==> config.mk <==
export PLATFORM = asap7
export DESIGN_NAME = mem_lsu_initiator
export DESIGN_NICKNAME = d
export VERILOG_FILES = /design/src/rtl/wc_mem_pkg.sv /design/src/rtl/mem_load_align.sv /design/src/rtl/mem_lsu_initiator.sv
export SDC_FILE = /design/constraint.sdc
export NUM_CORES = 1
export LEC_CHECK = 0
export BUFFER_PORTS_ARGS = -buffer_cell BUFx2_ASAP7_75t_R
export CAP_MARGIN = 0
export CORE_UTILIZATION = 50
export CORNER = BC
export DETAILED_ROUTE_END_ITERATION = 7
export MAX_ROUTING_LAYER = M5
export PLACE_DENSITY = 0.78
export SLEW_MARGIN = 20
export SYNTH_ARGS = -nofsm -noshare
export SYNTH_HDL_FRONTEND = slang
export SYNTH_SLANG_ARGS = --single-unit
==> constraint.sdc <==
# times in ps, capacitances in fF
create_clock -name i_clk -period 640 [get_ports i_clk]
set_input_delay 96 -clock i_clk [delete_from_list [all_inputs] [get_ports i_clk]]
set_output_delay 96 -clock i_clk [all_outputs]
set_load 1 [all_outputs]
==> src/rtl/wc_mem_pkg.sv <==
// rtl/wc_mem_pkg.sv - shared data-memory access types, size codes, LSU states and byte-enable helper
package wc_mem_pkg;

    typedef struct packed {
        logic       memRead;
        logic       memWrite;
        logic [1:0] size;
        logic       sign;
    } mem_ctrl_t;

    localparam logic [1:0] MEM_SIZE_B = 2'b00;
    localparam logic [1:0] MEM_SIZE_H = 2'b01;
    localparam logic [1:0] MEM_SIZE_W = 2'b10;

    typedef enum logic [1:0] {
        IDLE = 2'd0,
        REQ  = 2'd1,
        RSP  = 2'd2,
        DONE = 2'd3
    } lsu_state_e;

    function automatic logic [3:0] mem_be(input logic [1:0] size, input logic [1:0] addr);
        case (size)
            MEM_SIZE_B: mem_be = 4'b0001 << addr;
            MEM_SIZE_H: mem_be = addr[1] ? 4'b1100 : 4'b0011;
            MEM_SIZE_W: mem_be = 4'b1111;
            default:    mem_be = 4'b0000;
        endcase
    endfunction

endpackage

==> src/rtl/mem_load_align.sv <==
// rtl/mem_load_align.sv - lane select and sign/zero extension of a raw memory word
module mem_load_align
    import wc_mem_pkg::*;
(
    input  logic [31:0] i_word,
    input  logic [1:0]  i_offset,
    input  logic [1:0]  i_size,
    input  logic        i_sign,
    output logic [31:0] o_data
);

    logic [7:0]  byte_sel;
    logic [15:0] half_sel;

    always_comb begin
        case (i_offset)
            2'd0:    byte_sel = i_word[7:0];
            2'd1:    byte_sel = i_word[15:8];
            2'd2:    byte_sel = i_word[23:16];
            default: byte_sel = i_word[31:24];
        endcase
        half_sel = i_offset[1] ? i_word[31:16] : i_word[15:0];

        // sign=1 selects zero extension
        case (i_size)
            MEM_SIZE_B: o_data = i_sign ? {24'h0, byte_sel} : {{24{byte_sel[7]}}, byte_sel};
            MEM_SIZE_H: o_data = i_sign ? {16'h0, half_sel} : {{16{half_sel[15]}}, half_sel};
            default:    o_data = i_word;
        endcase
    end

endmodule

==> src/rtl/mem_lsu_initiator.sv <==
// rtl/mem_lsu_initiator.sv - MEM-stage load/store initiator on a valid/ready request, valid response bus
module mem_lsu_initiator
    import wc_mem_pkg::*;
#(
    parameter int TIMEOUT_CYCLES = 256,
    parameter int TO_W           = $clog2(TIMEOUT_CYCLES + 1)
) (
    input  logic        i_clk,
    input  logic        i_reset_n,
    input  logic [31:0] i_memAddr,
    input  logic [31:0] i_writeData,
    input  mem_ctrl_t   i_ctrlMEM,
    output logic [31:0] o_readData,
    output logic        o_stall,
    output logic        o_misaligned,
    output logic        o_bus_err,
    output logic        o_req_valid,
    input  logic        i_req_ready,
    output logic [31:0] o_req_addr,
    output logic        o_req_we,
    output logic [3:0]  o_req_be,
    output logic [31:0] o_req_wdata,
    input  logic        i_rsp_valid,
    input  logic [31:0] i_rsp_rdata
);

    localparam logic [TO_W-1:0] TMO_LAST = TO_W'(TIMEOUT_CYCLES - 1);

    lsu_state_e      state_q, state_d;
    logic [TO_W-1:0] cnt_q, cnt_d;
    logic [29:0]     addr_q, addr_d;
    logic            we_q, we_d;
    logic [3:0]      be_q, be_d;
    logic [31:0]     wdata_q, wdata_d;
    logic [1:0]      off_q, off_d;
    logic [1:0]      size_q, size_d;
    logic            sign_q, sign_d;
    logic [31:0]     rdata_q, rdata_d;

    logic        access;
    logic        illegal;
    logic        legal;
    logic [31:0] wdata_rep;
    logic [31:0] aligned;

    mem_load_align u_align (
        .i_word   (i_rsp_rdata),
        .i_offset (off_q),
        .i_size   (size_q),
        .i_sign   (sign_q),
        .o_data   (aligned)
    );

    always_comb begin
        access = i_ctrlMEM.memRead | i_ctrlMEM.memWrite;
        case (i_ctrlMEM.size)
            MEM_SIZE_B: illegal = 1'b0;
            MEM_SIZE_H: illegal = i_memAddr[0];
            MEM_SIZE_W: illegal = |i_memAddr[1:0];
            default:    illegal = 1'b1;
        endcase
        legal = access & ~illegal;

        case (i_ctrlMEM.size)
            MEM_SIZE_B: wdata_rep = {4{i_writeData[7:0]}};
            MEM_SIZE_H: wdata_rep = {2{i_writeData[15:0]}};
            default:    wdata_rep = i_writeData;
        endcase
    end

    always_comb begin
        state_d      = state_q;
        cnt_d        = cnt_q;
        addr_d       = addr_q;
        we_d         = we_q;
        be_d         = be_q;
        wdata_d      = wdata_q;
        off_d        = off_q;
        size_d       = size_q;
        sign_d       = sign_q;
        rdata_d      = rdata_q;
        o_misaligned = 1'b0;
        o_bus_err    = 1'b0;

        case (state_q)
            IDLE: begin
                if (access) begin
                    if (illegal) begin
                        o_misaligned = 1'b1;
                    end else begin
                        // a simultaneous read+write is handled as a write
                        addr_d  = i_memAddr[31:2];
                        we_d    = i_ctrlMEM.memWrite;
                        be_d    = i_ctrlMEM.memWrite ? mem_be(i_ctrlMEM.size, i_memAddr[1:0]) : 4'b0000;
                        wdata_d = wdata_rep;
                        off_d   = i_memAddr[1:0];
                        size_d  = i_ctrlMEM.size;
                        sign_d  = i_ctrlMEM.sign;
                        state_d = REQ;
                    end
                end
            end
            REQ: begin
                if (i_req_ready) begin
                    state_d = we_q ? DONE : RSP;
                end
            end
            RSP: begin
                cnt_d = cnt_q + 1'b1;
                if (i_rsp_valid) begin
                    rdata_d = aligned;
                    cnt_d   = '0;
                    state_d = DONE;
                end else if (cnt_q == TMO_LAST) begin
                    o_bus_err = 1'b1;
                    rdata_d   = 32'h0;
                    cnt_d     = '0;
                    state_d   = DONE;
                end
            end
            default: begin
                state_d = IDLE;
            end
        endcase
    end

    always_ff @(posedge i_clk or negedge i_reset_n) begin
        if (!i_reset_n) begin
            state_q <= IDLE;
            cnt_q   <= '0;
            addr_q  <= '0;
            we_q    <= 1'b0;
            be_q    <= 4'b0000;
            wdata_q <= '0;
            off_q   <= 2'b00;
            size_q  <= 2'b00;
            sign_q  <= 1'b0;
            rdata_q <= '0;
        end else begin
            state_q <= state_d;
            cnt_q   <= cnt_d;
            addr_q  <= addr_d;
            we_q    <= we_d;
            be_q    <= be_d;
            wdata_q <= wdata_d;
            off_q   <= off_d;
            size_q  <= size_d;
            sign_q  <= sign_d;
            rdata_q <= rdata_d;
        end
    end

    assign o_stall     = ((state_q == IDLE) & legal) | (state_q == REQ) | (state_q == RSP);
    assign o_req_valid = (state_q == REQ);
    assign o_req_addr  = {addr_q, 2'b00};
    assign o_req_we    = we_q;
    assign o_req_be    = be_q;
    assign o_req_wdata = wdata_q;
    assign o_readData  = rdata_q;

endmodule

==> out/qor.csv, run 1 <==
stage,metric,value,unit
final_layout,diodes,0,
grt,grt_pass1_vias,6510,
logic_synthesis,ys_types,32,
critical_path,cpMostUsedCell,BUFx2,
logic_synthesis,synthFlopType,DFFASRHQNx1,
grt,grt_pass1_wl,3220,um
cts,cts_tree,done,
critical_path,start_kind,primary input,
pwr,ir_drop,3.72,mV
timing,period_needed,387,ps
drt,firstDrtPassIters,4,
cts,cts_resized,0,
grt,grtUsageTotal,0.135,
drt,vias_per_cell,6.51,
placed_design,gp_congestion,0.625,
timing,slew_viol_final,0,
critical_path,r2r_end,o_readData[23],
cts,postCtsSetupBuffers,0,
timing,slew_headroom,0.287,
worst_hold_path,hp-class,reg2reg,
timing,clock_skew,2.83,ps
cts,clk_latency,60,ps
final_layout,n_fill_cell,1036,
placed_design,pre_cts_ws,245,ps
final_layout,drive_gt1_frac,0.377,
die,start_util,0.509,
cts,cts.sinks,115,
cts,ctsLongestPathBuffers,2,
grt,grt_max_degree,74,
worst_hold_path,hold_depth,1,
final_layout,final_nets,1057,
logic_synthesis,synth_seq_area_share,0.486,
final_layout,area_growth,28.3,%
critical_path,crit_path_max_fanout,40,
drt,drtAntennaViolNets,0,
logic_synthesis,ys_async_sr_fraction,1.00,
timing,timing.fmax,2580,MHz
die,core-area,176,um2
cts,h-tree-depth,4,
die,io_pins,210,
critical_path,reg2regPathDepth,5,
placed_design,placed_cells,1031,
run,maxCapViolations,0,
drt,wl_per_cell,1.89,um
final_layout,stdcell_area,115,um2
cts,cts_made_buffers,17,
critical_path,path_cells,"BUFx2, OR2x2, OA211x2, NOR2x1, OR3x1, BUFx2",
logic_synthesis,synth_top_cell_by_area,DFFASRHQNx1,
status,status,"complete, no violations",
die,die_area,237,um2
timing,setup_violations,0,
timing,fin_setup_tns,0,ps
die,fp.dieW,15.4,um
critical_path,crit_buf_inv,2,
timing,worst_slew_pin_slew,228,ps
pwr,power.leakage,0.0545,uW
logic_synthesis,netlist_area,89.8,um2
logic_synthesis,synth_area_leaders,"DFFASRHQNx1 49%, INVx1 7.1%, AO21x1 5.5%",
final_layout,multi_input_area,36.5,um2
placed_design,postPlaceCellArea,110,um2
logic_synthesis,avgSynthCellArea,0.138,um2
drt,drc,0,
critical_path,r2r_start,off_q[1],
critical_path,worstPathArrival,291,ps
critical_path,r2r_setup_slack,360,ps
logic_synthesis,yosys-top-cells-count,"145 x INVx1, 115 x DFFASRHQNx1, 56 x AO21x1",
timing,period_share,0.605,
grt,overflow,0,
drt,via_count,6897,
die,die_h,15.4,um
placed_design,dp.final_hpwl,1510,um
critical_path,criticalPathCategory,in2out,
drt,drt_iter0_drc,240,
logic_synthesis,synth_top_area_frac,0.486,
timing,rsz0062_at_grt,no,
cts,clk_pin_slew,10,ps
final_layout,layout.area.seq,43.6,um2
timing,hold_violations,0,
logic_synthesis,ys_ff_latch,115,
cts,root_buffer,BUFx4,
worst_hold_path,holdPathEnd,o_readData[1],
final_layout,instances_no_fill,1060,
worst_hold_path,holdCritStartpoint,o_readData[1],
cts,cts_hold_buf,0,
critical_path,slowest_delay,53,ps
logic_synthesis,yosysWarnings,1,
logic_synthesis,synth_most_common_cell,INVx1,
critical_path,endpoint_kind,primary output,
pwr,power_density,12900,mW/mm2
logic_synthesis,syn_inst,649,
die,num_rows,49,
critical_path,slowest_stage,OR2x2,
critical_path,cp_top_family,simple AND/OR/NAND/NOR gates,
critical_path,crit_required,544,ps
placed_design,io_buffers,207,
timing,setup_ws,253,ps
pwr,power,1490,uW
drt,wirelength,2010,um
[worst max-delay path by stage]
stage            startpoint    endpoint  slack [ps]  cells past startpoint
2_1_floorplan  i_ctrlMEM[1]     o_stall         304                      8
3_3_place_gp   i_ctrlMEM[2]  addr_q[13]         246                      5
3_5_place_dp   i_ctrlMEM[2]  addr_q[23]         245                      5
4_1_cts        i_ctrlMEM[2]     o_stall         255                      6
5_1_grt        i_ctrlMEM[2]     o_stall         247                      6
6_report       i_ctrlMEM[2]     o_stall         253                      6
[worst reg2reg max path, stage delays in order (launching register included)]
cell and delay (ps):
DFFASRHQNx1 100, AND2x2 41, AO21x1 19, NAND2x1 27, AOI21x1 41, AO221x2 45
[report_power, final]
group	switching, uW	internal (uW)
Clock	108	230
Sequential	95.3	449
Combinational	291	313
[state kept, by name (all words and copies together), names as in the netlist]
signal	cells
addr_q	30
cnt_q	9
o_readData	32
o_req_be	4
o_req_wdata	32
o_req_we	1
off_q	2
sign_q	1
size_q	2
state_q	2
[through the flow]
stage	hold WS, ps	util
floorplan	36.9	-
global placement	38.1	0.622
detailed placement	38.3	0.622
CTS	38.5	0.653
global route	40.1	0.653
finish	38.2	0.653
[per-layer routing]
metal	wire (um)	GRT usage	up-vias
M4	260	0.0518	125
M1	-	-	2616
M7	0	-	-
M3	888	0.185	541
M2	730	0.232	3615
M6	0	-	0
M5	128	0.0481	0
[placed cells by master, fill, tap and decap left out, drive strengths merged]
master and instances:
XOR2 1, INV 147, OA211 32, AO221 23, OAI22 15, OA222 8
OR5 1, AO22 1, XNOR2 2, OR2 3, AOI21 27, TIEHI 115
OR4 2, BUF 237, OA21 15, TIELO 2, DFFASRHQN 115, NAND2 55
AO32 1, AND4 5, AND3 9, AOI221 2, AO21 57, AND2 52
NOR2 6, OAI21 20, OR3 9
[layout make-up]
class,count,share of cell area
tap,98,0.0248
clock inverter,1,0.000633
inverter,146,0.0556
tie,117,0.0444
clock buffer,28,0.0463
sequential,115,0.379
timing repair buffer,209,0.133
multi-input combinational,346,0.317
[kinds of logic after synthesis]
group	after synthesis	share of synthesized area
AOI/OAI and AO/OA	201	0.262
buffers and inverters	186	0.107
and+or+nand+nor	142	0.140
DFF	115	0.486
xor gates and xnor gates	3	0.00536
other	2	0.000974
(Power assumes the default switching activity.)
==> run 2: changes to the inputs <==
clock period = 380 ps   (was 640 ps; I/O delays follow)
==> run 2 against run 1 <==
Against the previous run: the run now ends with max-slew violations unresolved; clock power grew 68%; flip-flop and latch count unchanged; setup slack worse by 170 ps; clock skew is 0.60 ps higher; register-to-register slack got worse by 240 ps; non-clock buffer count is 7 higher; via count grew 1.7%; sequential power is 66% higher; first-iteration DRC count is 3.8% higher; hold slack worse by 33 ps; combinational power grew 71%; sequential share of layout area shrank 0.26 points; critical endpoint unchanged.
==> out/qor.csv, run 2 (synthesis results as in run 1) <==
stage,metric,value,unit,change
status,status,finished with violations,,
die,die_area,237,um2,unchanged
run,maxCapViolations,0,,unchanged
timing,slew_headroom,-0.0687,,-0.356
drt,wl_m3,927,um,+4.4%
worst_hold_path,hp-class,in2async,,
final_layout,stdcell_area,116,um2,+0.70%
critical_path,criticalPathCategory,reg2out,,
timing,timing.fmax,3310,MHz,
timing,clock_skew,3.44,ps,+0.603 ps
final_layout,n_fill_cell,973,,-6.1%
cts,clk_pin_slew,10,ps,about the same
critical_path,worstPathArrival,245,ps,-47 ps
drt,wl_m2,736,um,+0.82%
cts,root_buffer,BUFx4,,
pwr,power.leakage,0.0554,uW,+1.7%
timing,period_needed,302,ps,
die,num_rows,49,,unchanged
final_layout,layout_commonest_cell,BUFx2,,
timing,worst_slew_pin_slew,342,ps,+114 ps
final_layout,mostFrequentLayoutCells,"211 x BUFx2, 145 x INVx1, 115 x DFFASRHQNx1, 115 x TIEHIx1, 56 x AO21x1",,
grt,overflow,0,,unchanged
critical_path,crit_path_max_fanout,18,,-55%
pwr,power,2510,uW,+69%
timing,rsz0062_at_grt,no,,
cts,cts_tree,done,,
timing,slew_viol_final,27,,+27
drt,via_count,7016,,+1.7%
die,core-area,176,um2,unchanged
critical_path,crit_required,323,ps,-221 ps
die,fp.dieW,15.4,um,unchanged
final_layout,final_nets,1064,,+0.66%
drt,drt_iter0_drc,249,,+3.8%
final_layout,diodes,0,,unchanged
cts,ctsLongestPathBuffers,2,,unchanged
drt,wirelength,2040,um,+1.7%
die,die_h,15.4,um,unchanged
cts,postCtsSetupBuffers,0,,unchanged
pwr,power_density,21600,mW/mm2,+67%
cts,cts_made_buffers,17,,unchanged
drt,vias_per_cell,6.57,,+0.96%
grt,grt_max_degree,116,,+57%
grt,grt_pass1_vias,6560,,+0.77%
die,start_util,0.509,,unchanged
drt,wl_per_cell,1.91,um,+0.98%
pwr,ir_drop,4.89,mV,+31%
cts,cts.sinks,115,,unchanged
placed_design,dp.final_hpwl,1540,um,+2.5%
drt,firstDrtPassIters,4,,unchanged
drt,drc,0,,unchanged
grt,grt_pass1_wl,3270,um,+1.8%
critical_path,start_kind,register,,
critical_path,endpoint_kind,primary output,,
die,io_pins,210,,unchanged
timing,period_share,0.794,,
timing,setup_violations,0,,unchanged
drt,m4_length,257,um,-1.2%
cts,h-tree-depth,4,,unchanged
final_layout,area_growth,29.2,%,
timing,whs,4.77,ps,-33.4 ps
drt,drtAntennaViolNets,0,,unchanged
timing,hold_violations,0,,unchanged
cts,clk_latency,60,ps,about the same
placed_design,io_buffers,207,,unchanged
cts,cts_hold_buf,0,,unchanged
cts,cts_resized,0,,unchanged
placed_design,postPlaceCellArea,111,um2,+0.72%
grt,grtUsageTotal,0.138,,+0.00240
status,violations,max-slew violations,,
timing,fin_setup_tns,0,ps,unchanged
placed_design,gp_congestion,0.606,,-3.1%
final_layout,drive_gt1_frac,0.382,,+0.00514
==> run 2: changes by cell type in the layout (fill, tap and decap cells not counted), sizes merged <==
cell / before / now
BUF: 237 / 245
==> run 2: layer usage <==
layer  global-route usage  up-vias  share of wire
M1                      -     2631              -
M2                  0.239     3705           0.36
M3                  0.192      552           0.45
M4                 0.0494      128           0.13
M5                 0.0447        0          0.059
M6                      -        0              0
M7                      -        -              0
==> run 2: worst paths after layout <==
kind | startpoint | to | slack [ps] | cells after the start
setup / recovery | state_q[1] | o_stall | 78 | 5
setup reg to reg | size_q[0] | o_readData[24] | 122 | 5
min in group i_clk | i_ctrlMEM[0] | sign_q | 11 | 2
hold / removal | i_reset_n | o_req_wdata[15] | 5 | 2
max in group asynchronous | i_reset_n | o_readData[29] | 263 | 2
hold reg to reg | o_readData[0] | o_readData[0] | 38 | 1
==> run 2: where the power goes <==
group	leakage, uW	total, uW	internal, uW	switching (uW)
Clock	0.00503	569	385	184
Combinational	0.0372	1030	526	507
Sequential	0.0132	903	757	146
==> run 2: stage by stage <==
| step | cells | setup WS (ps) | util |
|---|---|---|---|
| after floorplan | 764 | 122 | - |
| after global placement | 1038 | 92.5 | 0.626 |
| after detailed placement | 1038 | 90.3 | 0.626 |
| after CTS | 1068 | 78.6 | 0.657 |
| after global routing | 1068 | 66.5 | 0.657 |
| final | 1068 | 78.2 | 0.657 |
==> run 2: layout make-up <==
type	count	area [um2]	area share
clock buffers	29	5.35	0.0461
clock inverters	1	0.0729	0.000629
inverters	146	6.40	0.0552
multi-input cells	346	36.5	0.315
flip-flops and latches	115	43.6	0.376
well taps	98	2.86	0.0246
tie cells	117	5.12	0.0441
repair buffers	216	16.1	0.138
==> run 2: worst max-delay path: stages (launching register included) <==
cell         delay (ps)
DFFASRHQNx1          55
OA211x2              37
INVx1                10
NOR2x1               35
OR3x1                30
BUFx2                14
==> run 3: changes to the inputs <==
clock period = 280 ps   (was 380 ps; I/O delays follow)
==> run 3 against run 2 <==
Against the previous run: the run now ends clean; via count increased by 3.2%; non-clock buffer count increased by 36; total power increased by 36%; design area increased by 2.5%; routed wire length increased by 4.2%; register-to-register slack got worse by 72 ps; setup slack got worse by 68 ps; final cell count increased by 3.6%; flip-flop and latch count unchanged; largest power group unchanged.
==> out/qor.csv, run 3 (synthesis results as in run 1) <==
stage,metric,value,unit,change
critical_path,path_cells,"OR5x1, OR3x1, NOR2x1, AND4x1, BUFx2",,
cts,ctsLongestPathBuffers,2,,unchanged
critical_path,crit_required,238,ps,-85 ps
placed_design,io_buffers,207,,unchanged
final_layout,stdcell_area,119,um2,+2.5%
drt,drt_iter0_drc,257,,+3.2%
placed_design,dp.final_hpwl,1590,um,+2.7%
timing,period_share,0.965,,
placed_design,gp_congestion,0.606,,unchanged
worst_hold_path,holdPathEnd,sign_q,,
cts,h-tree-depth,4,,unchanged
final_layout,drive_gt1_frac,0.407,,+0.0243
cts,cts.sinks,115,,unchanged
critical_path,slowest_stage,DFFASRHQNx1,,
grt,overflow,0,,unchanged
timing,hold_violations,0,,unchanged
timing,rsz0062_at_grt,no,,
pwr,power_frac_comb,0.428,,+0.016
drt,drtAntennaViolNets,0,,unchanged
pwr,ir_drop,6.59,mV,+35%
final_layout,n_fill_cell,956,,-1.7%
critical_path,cp_top_family,simple AND/OR/NAND/NOR gates,,
timing,slew_viol_final,0,,-100%
final_layout,final_nets,1100,,+3.4%
die,core-area,176,um2,unchanged
die,die_area,237,um2,unchanged
critical_path,worstPathArrival,228,ps,-17 ps
critical_path,r2r_setup_slack,50,ps,-72 ps
timing,timing.fmax,3700,MHz,
critical_path,r2r_start,state_q[0],,
timing,worst_slew_pin_slew,107,ps,-235 ps
critical_path,crit_buf_inv,1,,-1
run,maxCapViolations,0,,unchanged
cts,root_buffer,BUFx4,,
timing,fin_setup_tns,0,ps,unchanged
drt,wl_per_cell,1.92,um,+0.58%
pwr,power.internal,2200,uW,+32%
cts,cts_tree,done,,
die,start_util,0.509,,unchanged
timing,setup_violations,0,,unchanged
worst_hold_path,hold_depth,3,,
drt,via_count,7240,,+3.2%
die,io_pins,210,,unchanged
grt,grtUsageTotal,0.141,,+0.00295
timing,clock_skew,4.84,ps,+1.40 ps
critical_path,start_kind,register,,
placed_design,pre_cts_ws,38.4,ps,-52.0 ps
placed_design,postPlaceCellArea,111,um2,+0.58%
worst_hold_path,hp-class,in2reg,,
cts,clk_pin_slew,12,ps,+2 ps
drt,wirelength,2130,um,+4.2%
timing,setup_ws,9.77,ps,-68.5 ps
critical_path,reg2regPathDepth,4,,-1
drt,vias_per_cell,6.55,,-0.35%
timing,slew_headroom,0.665,,+0.733
pwr,clockPowerShare,0.218,,-0.009
pwr,power.leakage,0.0575,uW,+3.7%
critical_path,endpoint_kind,primary output,,
die,die_h,15.4,um,unchanged
status,status,"complete, no violations",,
critical_path,slowest_delay,46,ps,-9 ps
pwr,power_frac_seq,0.354,,-0.007
pwr,power_density,28700,mW/mm2,+33%
drt,drc,0,,unchanged
die,fp.dieW,15.4,um,unchanged
cts,clk_latency,64,ps,+4 ps
grt,grt_pass1_wl,3310,um,+1.0%
critical_path,r2r_end,o_readData[26],,
timing,whs,2.70,ps,-2.07 ps
final_layout,layout_commonest_cell,BUFx2,,
final_layout,mostFrequentLayoutCells,"232 x BUFx2, 145 x INVx1, 115 x DFFASRHQNx1, 115 x TIEHIx1, 56 x AO21x1",,
pwr,switchingPower,1210,uW,+44%
final_layout,diodes,0,,unchanged
cts,cts_made_buffers,17,,unchanged
critical_path,criticalPathCategory,reg2out,,
die,num_rows,49,,unchanged
worst_hold_path,holdCritStartpoint,i_ctrlMEM[0],,
grt,grt_pass1_vias,6571,,+0.17%
final_layout,area_growth,32.4,%,
drt,firstDrtPassIters,4,,unchanged
pwr,switching_share,0.354,,+0.0199
grt,grt_max_degree,54,,-53%
timing,period_needed,270,ps,
critical_path,crit_path_max_fanout,3,,-15
-- run 3: cell types whose count changed in the layout (fill, tap and decap cells not counted), sizes merged --
cell / previous run / this run
INV: 147 / 157
CKINVDC: 0 / 1
BUF: 245 / 272
-- run 3: layout make-up --
class                   instances  area [um2]  area share
multi-input cells             346        36.6       0.308
tie cells                     117        5.12      0.0430
flip-flops and latches        115        43.6       0.367
clock inverters                12        1.33      0.0112
repair buffers                252        19.0       0.159
clock buffers                  20        4.07      0.0342
well taps                      98        2.86      0.0240
inverters                     146        6.40      0.0538
-- run 3: worst max path at each step --
stage,start,slack [ps],depth (start not counted),to
6_report,cnt_q[3],10,5,o_bus_err
5_1_grt,cnt_q[4],1,5,o_bus_err
4_1_cts,cnt_q[0],0.5,5,o_bus_err
3_5_place_dp,i_ctrlMEM[2],38,6,o_req_wdata[24]
3_3_place_gp,i_ctrlMEM[2],39,6,o_req_wdata[24]
2_1_floorplan,i_ctrlMEM[1],52,8,o_stall
-- run 3: power by group through the flow --
stage / registers (uW) / logic [uW] / clock network (uW)
floorplan: 1190 / 1010 / 0
global placement: 1220 / 1420 / 0
detailed placement: 1220 / 1430 / 0
CTS: 1210 / 1440 / 744
global route: 1220 / 1530 / 767
finish: 1210 / 1460 / 742
-- run 3: per-layer routing --
metal / GRT usage / routed length, um / vias to the layer above
M1: - / - / 2705
M2: 0.237 / 744 / 3838
M3: 0.191 / 960 / 563
M4: 0.0606 / 285 / 134
M5: 0.0498 / 136 / 0
M6: - / 0 / 0
M7: - / 0 / -
-- run 3: worst min-delay path: stages --
cell and delay [ps]:
BUFx2 11, BUFx2 12, AO21x1 14
-- run 3: metrics by stage --
| stage | std cells | util | power, uW |
|---|---|---|---|
| 3_5_place_dp | 1044 | 0.630 | 2650 |
| 3_3_place_gp | 1044 | 0.630 | 2640 |
| 5_1_grt | 1106 | 0.674 | 3520 |
| 2_1_floorplan | 764 | - | 2200 |
| 4_1_cts | 1096 | 0.669 | 3400 |
| 6_report | 1106 | 0.674 | 3410 |
-- run 3: what timing repair did --
action | 4_1_cts | 5_1_grt
setup buffers | 1 | 4
resized for setup | 0 | 1
endpoints found under the hold margin | 32 | 6
gates cloned | 0 | 0
hold buffers | 19 | 6
setup endpoints to repair | 1 | 1
pin swaps | 1 | 0
